File: config.mk
export PLATFORM = ihp-sg13g2
export DESIGN_NAME = memstream_ctl
export DESIGN_NICKNAME = d
export VERILOG_FILES = /design/src/rtl/memctl_pkg.sv /design/src/rtl/memctl_addr_gen.sv /design/src/rtl/memstream_ctl.sv
export SDC_FILE = /design/constraint.sdc
export NUM_CORES = 1
export LEC_CHECK = 0
export ABC_AREA = 1
export BUFFER_PORTS_ARGS = -buffer_cell sg13g2_buf_2
export CAP_MARGIN = 20
export CORE_MARGIN = 20
export CORE_UTILIZATION = 46
export DETAILED_ROUTE_END_ITERATION = 10
export GPL_ROUTABILITY_DRIVEN = 0
export GPL_TIMING_DRIVEN = 0
export PLACE_DENSITY_LB_ADDON = 0.25
export SETUP_SLACK_MARGIN = 0.2
export SYNTH_ARGS = -nofsm -noshare
export SYNTH_HDL_FRONTEND = slang
export SYNTH_SLANG_ARGS = --single-unit
File: constraint.sdc
create_clock -name CLOCK_I -period 1.65 [get_ports CLOCK_I]
set_input_delay 0.165 -clock CLOCK_I [delete_from_list [all_inputs] [get_ports CLOCK_I]]
set_output_delay 0.165 -clock CLOCK_I [all_outputs]
set_load 0.02 [all_outputs]
File: src/rtl/memctl_pkg.sv
// Shared definitions for the ROM-to-buffer streaming controller:
// FSM state encoding, default parameter values and address-width helper.
package memctl_pkg;

  typedef enum logic [1:0] {
    IDLE   = 2'd0,
    PRIME  = 2'd1,
    STREAM = 2'd2
  } state_t;

  localparam int unsigned DEF_DATA_WIDTH     = 32;
  localparam int unsigned DEF_ADDR_WIDTH     = 10;
  localparam int unsigned DEF_ROM_ADDR_WIDTH = 15;
  localparam int unsigned DEF_ROM_DEPTH      = 32768;
  localparam int unsigned DEF_NUM_SAMPLE     = 512;
  localparam int unsigned DEF_NUM_CH         = 2;

  // Minimum buffer address width able to hold one frame of num_ch*num_sample words.
  function automatic int unsigned addr_width_req(input int unsigned num_ch,
                                                 input int unsigned num_sample);
    int unsigned words;
    words = num_ch * num_sample;
    return (words <= 1) ? 1 : $clog2(words);
  endfunction

endpackage

File: src/rtl/memctl_addr_gen.sv
// Planar buffer address generator: converts the interleaved word order of the
// ROM into channel-major buffer addresses using counters only (no multiplier).
module memctl_addr_gen
  import memctl_pkg::*;
#(
  parameter int unsigned ADDR_WIDTH = DEF_ADDR_WIDTH,
  parameter int unsigned NUM_SAMPLE = DEF_NUM_SAMPLE,
  parameter int unsigned NUM_CH     = DEF_NUM_CH
) (
  input  logic                  CLOCK_I,
  input  logic                  RESETN_I,
  input  logic                  i_clear,
  input  logic                  i_advance,
  output logic [ADDR_WIDTH-1:0] o_addr,
  output logic                  o_last
);

  localparam int unsigned CH_W = 2;

  logic [CH_W-1:0]       r_ch;
  logic [ADDR_WIDTH-1:0] r_smp;
  logic [ADDR_WIDTH-1:0] r_base;
  logic                  w_ch_wrap;

  assign w_ch_wrap = (r_ch == CH_W'(NUM_CH - 1));
  assign o_addr    = r_base + r_smp;
  assign o_last    = w_ch_wrap && (r_smp == ADDR_WIDTH'(NUM_SAMPLE - 1));

  // Channel counter, sample counter and channel base accumulator.
  always_ff @(posedge CLOCK_I or negedge RESETN_I) begin
    if (!RESETN_I) begin
      r_ch   <= '0;
      r_smp  <= '0;
      r_base <= '0;
    end else if (i_clear) begin
      r_ch   <= '0;
      r_smp  <= '0;
      r_base <= '0;
    end else if (i_advance) begin
      if (w_ch_wrap) begin
        r_ch   <= '0;
        r_base <= '0;
        r_smp  <= r_smp + ADDR_WIDTH'(1);
      end else begin
        r_ch   <= r_ch + CH_W'(1);
        r_base <= r_base + ADDR_WIDTH'(NUM_SAMPLE);
      end
    end
  end

endmodule

File: src/rtl/memstream_ctl.sv
// ROM-to-frame-buffer streaming controller. Copies one NUM_CH x NUM_SAMPLE
// frame per START_I, converting interleaved ROM order to planar buffer order,
// with HOLD_I back-pressure handled by replaying the pending ROM address.
// Optional feature macro: MEMCTL_LOOP_EN (wrap the ROM and keep playing).
module memstream_ctl
  import memctl_pkg::*;
#(
  parameter int unsigned DATA_WIDTH     = DEF_DATA_WIDTH,
  parameter int unsigned ADDR_WIDTH     = DEF_ADDR_WIDTH,
  parameter int unsigned ROM_ADDR_WIDTH = DEF_ROM_ADDR_WIDTH,
  parameter int unsigned ROM_DEPTH      = DEF_ROM_DEPTH,
  parameter int unsigned NUM_SAMPLE     = DEF_NUM_SAMPLE,
  parameter int unsigned NUM_CH         = DEF_NUM_CH
) (
  input  logic                      CLOCK_I,
  input  logic                      RESETN_I,
  input  logic                      START_I,
  input  logic                      HOLD_I,
  output logic [ROM_ADDR_WIDTH-1:0] ROM_ADDR_O,
  input  logic [DATA_WIDTH-1:0]     ROM_DATA_I,
  output logic [ADDR_WIDTH-1:0]     ADDRESS_O,
  output logic [DATA_WIDTH-1:0]     DATA_O,
  output logic                      WE_O,
  output logic                      EN_O,
  output logic                      DONE_O,
  output logic                      EOF_O
);

  state_t                    r_state;
  state_t                    w_state_nxt;
  logic [ROM_ADDR_WIDTH-1:0] r_phys;
  logic [ROM_ADDR_WIDTH-1:0] w_phys_inc;
  logic [ROM_ADDR_WIDTH-1:0] w_rom_addr;
  logic                      r_eof;
  logic                      w_we_q;
  logic                      w_write;
  logic                      w_last_word;
  logic                      w_rom_end;
  logic                      w_frame_wrap;
  logic                      w_start_ok;
  logic [ADDR_WIDTH-1:0]     w_addr;

  memctl_addr_gen #(
    .ADDR_WIDTH (ADDR_WIDTH),
    .NUM_SAMPLE (NUM_SAMPLE),
    .NUM_CH     (NUM_CH)
  ) u_addr_gen (
    .CLOCK_I   (CLOCK_I),
    .RESETN_I  (RESETN_I),
    .i_clear   (r_state == IDLE),
    .i_advance (w_write),
    .o_addr    (w_addr),
    .o_last    (w_last_word)
  );

  assign w_rom_end    = (r_phys == ROM_ADDR_WIDTH'(ROM_DEPTH - 1));
  assign w_phys_inc   = w_rom_end ? '0 : r_phys + ROM_ADDR_WIDTH'(1);
  assign w_write      = w_we_q & ~HOLD_I;
  assign w_frame_wrap = w_write & w_last_word & w_rom_end;

`ifdef MEMCTL_LOOP_EN
  assign w_start_ok = 1'b1;
`else
  assign w_start_ok = ~r_eof;
`endif

  assign ROM_ADDR_O = w_rom_addr;
  assign ADDRESS_O  = w_addr;
  assign DATA_O     = ROM_DATA_I;
  assign WE_O       = w_write;
  assign DONE_O     = (r_state == IDLE);
  assign EN_O       = ~DONE_O;
  assign EOF_O      = r_eof;

  // State register.
  always_ff @(posedge CLOCK_I or negedge RESETN_I) begin
    if (!RESETN_I) r_state <= IDLE;
    else           r_state <= w_state_nxt;
  end

  // Next state, write qualifier and ROM address. On a held STREAM cycle the
  // pending address stays on the ROM so the same word returns next cycle.
  always_comb begin
    w_state_nxt = r_state;
    w_we_q      = 1'b0;
    w_rom_addr  = r_phys;
    case (r_state)
      IDLE:    if (START_I && w_start_ok) w_state_nxt = PRIME;
      PRIME:   w_state_nxt = STREAM;
      STREAM: begin
        w_we_q = 1'b1;
        if (!HOLD_I) begin
          w_rom_addr = w_phys_inc;
          if (w_last_word) w_state_nxt = IDLE;
        end
      end
      default: w_state_nxt = IDLE;
    endcase
  end

  // Physical ROM pointer; persists across frames, advances once per write.
  always_ff @(posedge CLOCK_I or negedge RESETN_I) begin
    if (!RESETN_I)    r_phys <= '0;
    else if (w_write) r_phys <= w_phys_inc;
  end

  // End-of-ROM flag: one-cycle pulse when looping, sticky otherwise.
  always_ff @(posedge CLOCK_I or negedge RESETN_I) begin
    if (!RESETN_I) begin
      r_eof <= 1'b0;
    end else begin
`ifdef MEMCTL_LOOP_EN
      r_eof <= w_frame_wrap;
`else
      if (w_frame_wrap) r_eof <= 1'b1;
`endif
    end
  end

endmodule

======== Word level (Yosys, flattened, before mapping) ========
Cells that the tools add are included.
storage, ports and cells
  register bits after elaboration ......... 40
  input bits .............................. 36
  logic and storage cells ................. 49
cells by class
  add/sub/neg operators ................... 5
  eq/ne operators ......................... 8
  multiplexer cells ....................... 17
  bitwise operators ....................... 6
  reductions and logical operators ........ 7
operators with widths
  kind                                                   count
  2-to-1 mux 10 bit                                      6
  2-to-1 mux 15 bit                                      3
  adder 15 x 1 -> 15 bit, second input constant          1
  equality test 15 bit, second input constant            1
  2-to-1 mux 2 bit                                       6
  adder 10 x 1 -> 10 bit, second input constant          1
  adder 10 bit                                           1
  adder 10 bit, second input constant                    1
  equality test 10 x 9 -> 1 bit, second input constant   1
  case mux 2 bit (3 select lines)                        1
  equality test 2 x 1 -> 1 bit, second input constant    2
  inequality test 2 bit, second input constant           2
  nonzero test 2 bit                                     2
  AND 1 bit                                              3
  inverter 1 bit                                         3
  AND reduction 3 bit                                    1
  adder 2 x 1 -> 2 bit, second input constant            1
  equality test 2 bit, second input constant             1
  logical AND 1 bit                                      2
  logical NOT 2 bit                                      1
  inequality test 2 x 1 -> 1 bit, second input constant  1
  AND reduction 2 bit                                    1
  2-to-1 mux 1 bit                                       1

======== Longest topological paths before layout ========
  depth after elaboration ................. 5
  mapped depth ............................ 9
  mapped depth without buffers ............ 9

======== By module ========
Synthesis repeated with hierarchy kept, for this count alone.
second synthesis, totals
  cells, all modules ...................... 194
  area, all modules ....................... 2,932.1 um^2
by module, submodules not included
  module           times used  cells an instance  area each (um^2)
  memstream_ctl    1           112                1,709.2
  memctl_addr_gen  1           82                 1,222.9

======== Least setup slack after synthesis ========
OpenSTA, ideal clock, no wires.
  path kind ............................... reg-to-reg
  from .................................... register r_phys[0]
  to ...................................... register r_phys[12]
  library setup time ...................... 0.178 ns
  data arrival time ....................... 1.257 ns
  slack ................................... 0.216 ns
  cell stages (with the launch flop) ...... 8
  buffers on the path ..................... 0
  period minus slack after synthesis ...... 1.434 ns
  cell sequence ........................... dfrbpq_1 nand2_2 nor3_2 nand4_1 nor3_2 nand3_1 nor3_2 xnor2_1
on the way
  longest elaborated chain between the ends .. 2
  elaborated cells between the ends (all ways) .. 3
  classes of those cells .................. add/sub: 1; eq/ne: 1; mux: 1
RTL lines
  what                                                            line                                      source
  from (decl)                                                     memstream_ctl.sv:31                       logic [ROM_ADDR_WIDTH-1:0] r_phys;
  from (signal assigned)                                          memstream_ctl.sv:104                      else if (w_write) r_phys <= w_phys_inc;
  adder 15 x 1 -> 15 bit or equality test 15 bit (tied branches)  memstream_ctl.sv:57, memstream_ctl.sv:56
  2-to-1 mux 15 bit *                                             memstream_ctl.sv:57                       assign w_phys_inc = w_rom_end ? '0 : r_phys + ROM_ADDR_WIDTH'(1);
Mark *: on every way between the ends. The rest lies on a longest branch, timed or not.
A chain may end at the register's enable or synchronous reset.

======== Worst setup path after layout ========
  from .................................... register r_phys[2]
  to ...................................... output port ROM_ADDR_O[13]
on the way
  longest elaborated chain between the ends .. 4
  elaborated cells between the ends (all ways) .. 5
  classes of those cells .................. add/sub: 1; eq/ne: 1; mux: 3
RTL lines
  what                                                            line                                      source
  adder 15 x 1 -> 15 bit or equality test 15 bit (tied branches)  memstream_ctl.sv:57, memstream_ctl.sv:56
  2-to-1 mux 15 bit *                                             memstream_ctl.sv:57
  2-to-1 mux 15 bit *                                             memstream_ctl.sv:92                       if (!HOLD_I) begin
  2-to-1 mux 15 bit *                                             memstream_ctl.sv:87                       case (r_state)
  to (decl)                                                       memstream_ctl.sv:19                       output logic [ROM_ADDR_WIDTH-1:0] ROM_ADDR_O,
Marked as above.

==> impl_metrics.tcl <==
set metrics [dict create \
    post-dp-hpwl_um 5500 \
    clk_pin_slew_worst_paths_ns 0.04 \
    wl_metal4_um 147 \
    r2r_slack_ns 0.31 \
    io_buffers 64 \
    cp_max_fo 3 \
    cp.arrival_ns 1.51 \
    maxSlewHeadroom_pct 88.2 \
    cts_buffer_depth 2 \
    reg2reg_to "EOF_O$_DFFE_PN0P_" \
    yosysWarnings 1 \
    violations "setup timing" \
    holdCritPathClass "primary input to flop" \
    rsz0062_at_grt "yes" \
    drv_fanout 0 \
    crit_path_start "r_phys[2]$_DFFE_PN0P_" \
    power-per-cell-area_nw_per_um2 560 \
    timing.rr.start "r_phys[2]$_DFFE_PN0P_" \
    layout_setup_ws_ns -0.0274 \
    fin_crit_ns 1.68 \
    tns_ns -0.0274 \
    report.final.slew_viol_count 0 \
    crit_end "ROM_ADDR_O[13]" \
    io_pins 97 \
    grt_use_total_pct 6.59 \
    htreeDepth 3 \
    via_per_inst 5.00 \
    metal3WireLength_um 3240 \
    path_class "flop to output pin" \
    overflow 0 \
    wirelength_um 7140 \
    cts_num_sinks 31 \
    total_power_w 0.00224 \
    first_pass_iters 4 \
    required_ns 1.48 \
    cts-buffers-inserted 9 \
    synthCells 198 \
    total_leakage_power_nw 149 \
    coreArea_um2 5990 \
    drive_gt1_share_pct 34.4 \
    n_tap_cell 0 \
    drc 0 \
    die_area_um2 14300 \
    grt_antenna_before_repair 0 \
    drv_cap 0 \
    syn2layout_area_growth_pct 37.8 \
    cts_root_buffer "buf_4" \
    dieHeight_um 120 \
    cts_tree "done" \
    first_global_vias 1410 \
    irDropWorstVdd_uv 4270 \
    fin_worst_skew_ns 0.00541 \
    synth_cell_types 19 \
    max_freq_mhz 596 \
    critPathMaxStageDelay_ns 0.20 \
    postSynthAreaPerCell_um2 14.7 \
    wire_per_inst_um 23.6 \
    finalCritPeriodShare_pct 102 \
    r2r_cells 11 \
    hold-worst-slack_ns 0.102 \
    slowest_stage "dfrbpq_2" \
    drt-metal2-wl_um 3750 \
    path_cells "inv_2, nor3_2, buf_1, buf_2, nand4_1, nor3_1, nand3_1, nor3_2, nand3_1, nand2_2, buf_8" \
    hold_buffers 0 \
    yosysSeqAreaShare_pct 52.2 \
    first_iter_violations 63 \
    postLayoutCoreUtil_pct 67.0 \
    rows 20 \
    grt_max_degree 9 \
    syn_nets 234 \
    netlist_area_um2 2910 \
    status "complete, but fails checks" \
    postRouteAntennaNets 0 \
    worst_slew_pin_slew_ns 0.296 \
    clk_latency_ns 0.22 \
    worstSetupEndpointType "output pin" \
    diodes 0 \
    grt_pass1_wl_um 9840 \
    setup_viol 1 \
    nNetsFinal 339 \
    ys_ff_latch 31 \
    initial_core_util_pct 48.6 \
    route.vias.total 1510 \
    cp-start-kind "flop" \
    fp.dieW_um 120 \
    hold_viol 0 \
]
[layout by cell type (no fill, tap or decap), types with 3 or more instances in the layout]
master    Yosys  layout
buf_2         0      65
buf_1        42      65
inv_1        29      27
dfrbpq_1     31      25
nor2_1       18      16
nand3_1      13      13
nand2_1      16      13
xnor2_1       9       9
a21oi_1       9       9
buf_4         0       9
nor3_2        4       6
buf_8         0       6
dfrbpq_2      0       6
o21ai_1       5       5
nand2_2       1       4
nor2b_1       6       4
inv_2         0       3
xor2_1        3       3
a221oi_1      3       3
[worst max-delay path: cells and delay by family, from the launching register on]
family,cells,cell delay [ns]
flip-flops,1,0.20
AND/OR/NAND/NOR,7,0.81
buffers and inverters,4,0.27
[cell usage after synthesis, drive strengths merged]
cell,count,area [um2]
xnor2,9,131
nor2b,6,54.4
inv,29,158
nor2,18,131
a22oi,1,10.8
o21ai,5,45.4
nand2b,1,9.07
a221oi,3,43.5
nand4,2,21.8
nor4,1,10.9
dfrbpq,31,1520
buf,42,305
nand3,13,118
nand2,17,127
xor2,3,43.5
nor3,8,102
a21oi,9,81.6
[timing repair]
item / 4_1_cts / 5_1_grt
pin swaps: 10 / 15
cloned: 0 / 0
setup buffers: 14 / 10
setup endpoints to repair: 17 / 17
gates resized for setup: 14 / 19
[worst min path at each step]
stage                            from                     end  slack [ns]  cells after the start
floorplan                     START_I  r_state[0]$_DFFE_PN0P_        0.25                      2
global placement    EOF_O$_DFFE_PN0P_  r_state[0]$_DFFE_PN0P_        0.26                      1
detailed placement  EOF_O$_DFFE_PN0P_  r_state[0]$_DFFE_PN0P_        0.26                      1
CTS                           START_I  r_state[0]$_DFFE_PN0P_        0.09                      3
global route                  START_I  r_state[0]$_DFFE_PN0P_        0.09                      3
finish                        START_I  r_state[0]$_DFFE_PN0P_        0.10                      3
[stage by stage]
step	instances	area [um2]	setup slack (ns)
floorplan	198	2910	0.216
global placement	262	3490	0.0152
detailed placement	268	3530	-0.0550
CTS	292	3840	-0.0137
global route	302	4010	-0.137
finish	302	4010	-0.0274
[report_power, final]
part           switching, W  internal (W)  total, W
Clock              0.000171      0.000201  0.000371
Sequential        0.0000541       0.00120   0.00125
Combinational      0.000381      0.000243  0.000623
Total              0.000605       0.00164   0.00224
[final cells by class]
class                   instances  area, um2
flip-flops and latches         31       1530
plain buffers                  42        307
fillers                       308       1980
clock buffers                   9        131
clock inverters                 1       5.44
multi-input cells              96        980
repair buffers                 94        896
inverters                      29        163
[flip-flops by register name, indices dropped and copies added (netlist names)]
name / cells
r_phys: 15
u_addr_gen.r_smp: 10
r_state: 2
u_addr_gen.r_ch: 2
EOF_O: 1
u_addr_gen.r_base: 1
[metal layers]
metal | GRT usage, % | part of all wire (%) | vias up
Metal5 | 0 | 0 | -
Metal4 | 0 | 2.1 | 0
Metal3 | 10.7 | 45 | 31
Metal2 | 16.4 | 52 | 661
Metal1 | - | - | 818
[cell families after synthesis]
kind of cell / count (synthesis) / share of synthesized area (%)
flops: 31 / 52.2
buf+inv: 71 / 15.9
xor+xnor: 12 / 5.99
compound gates: 18 / 6.23
simple gates: 66 / 19.7
Note: power is estimated with default switching activity, not from simulation.
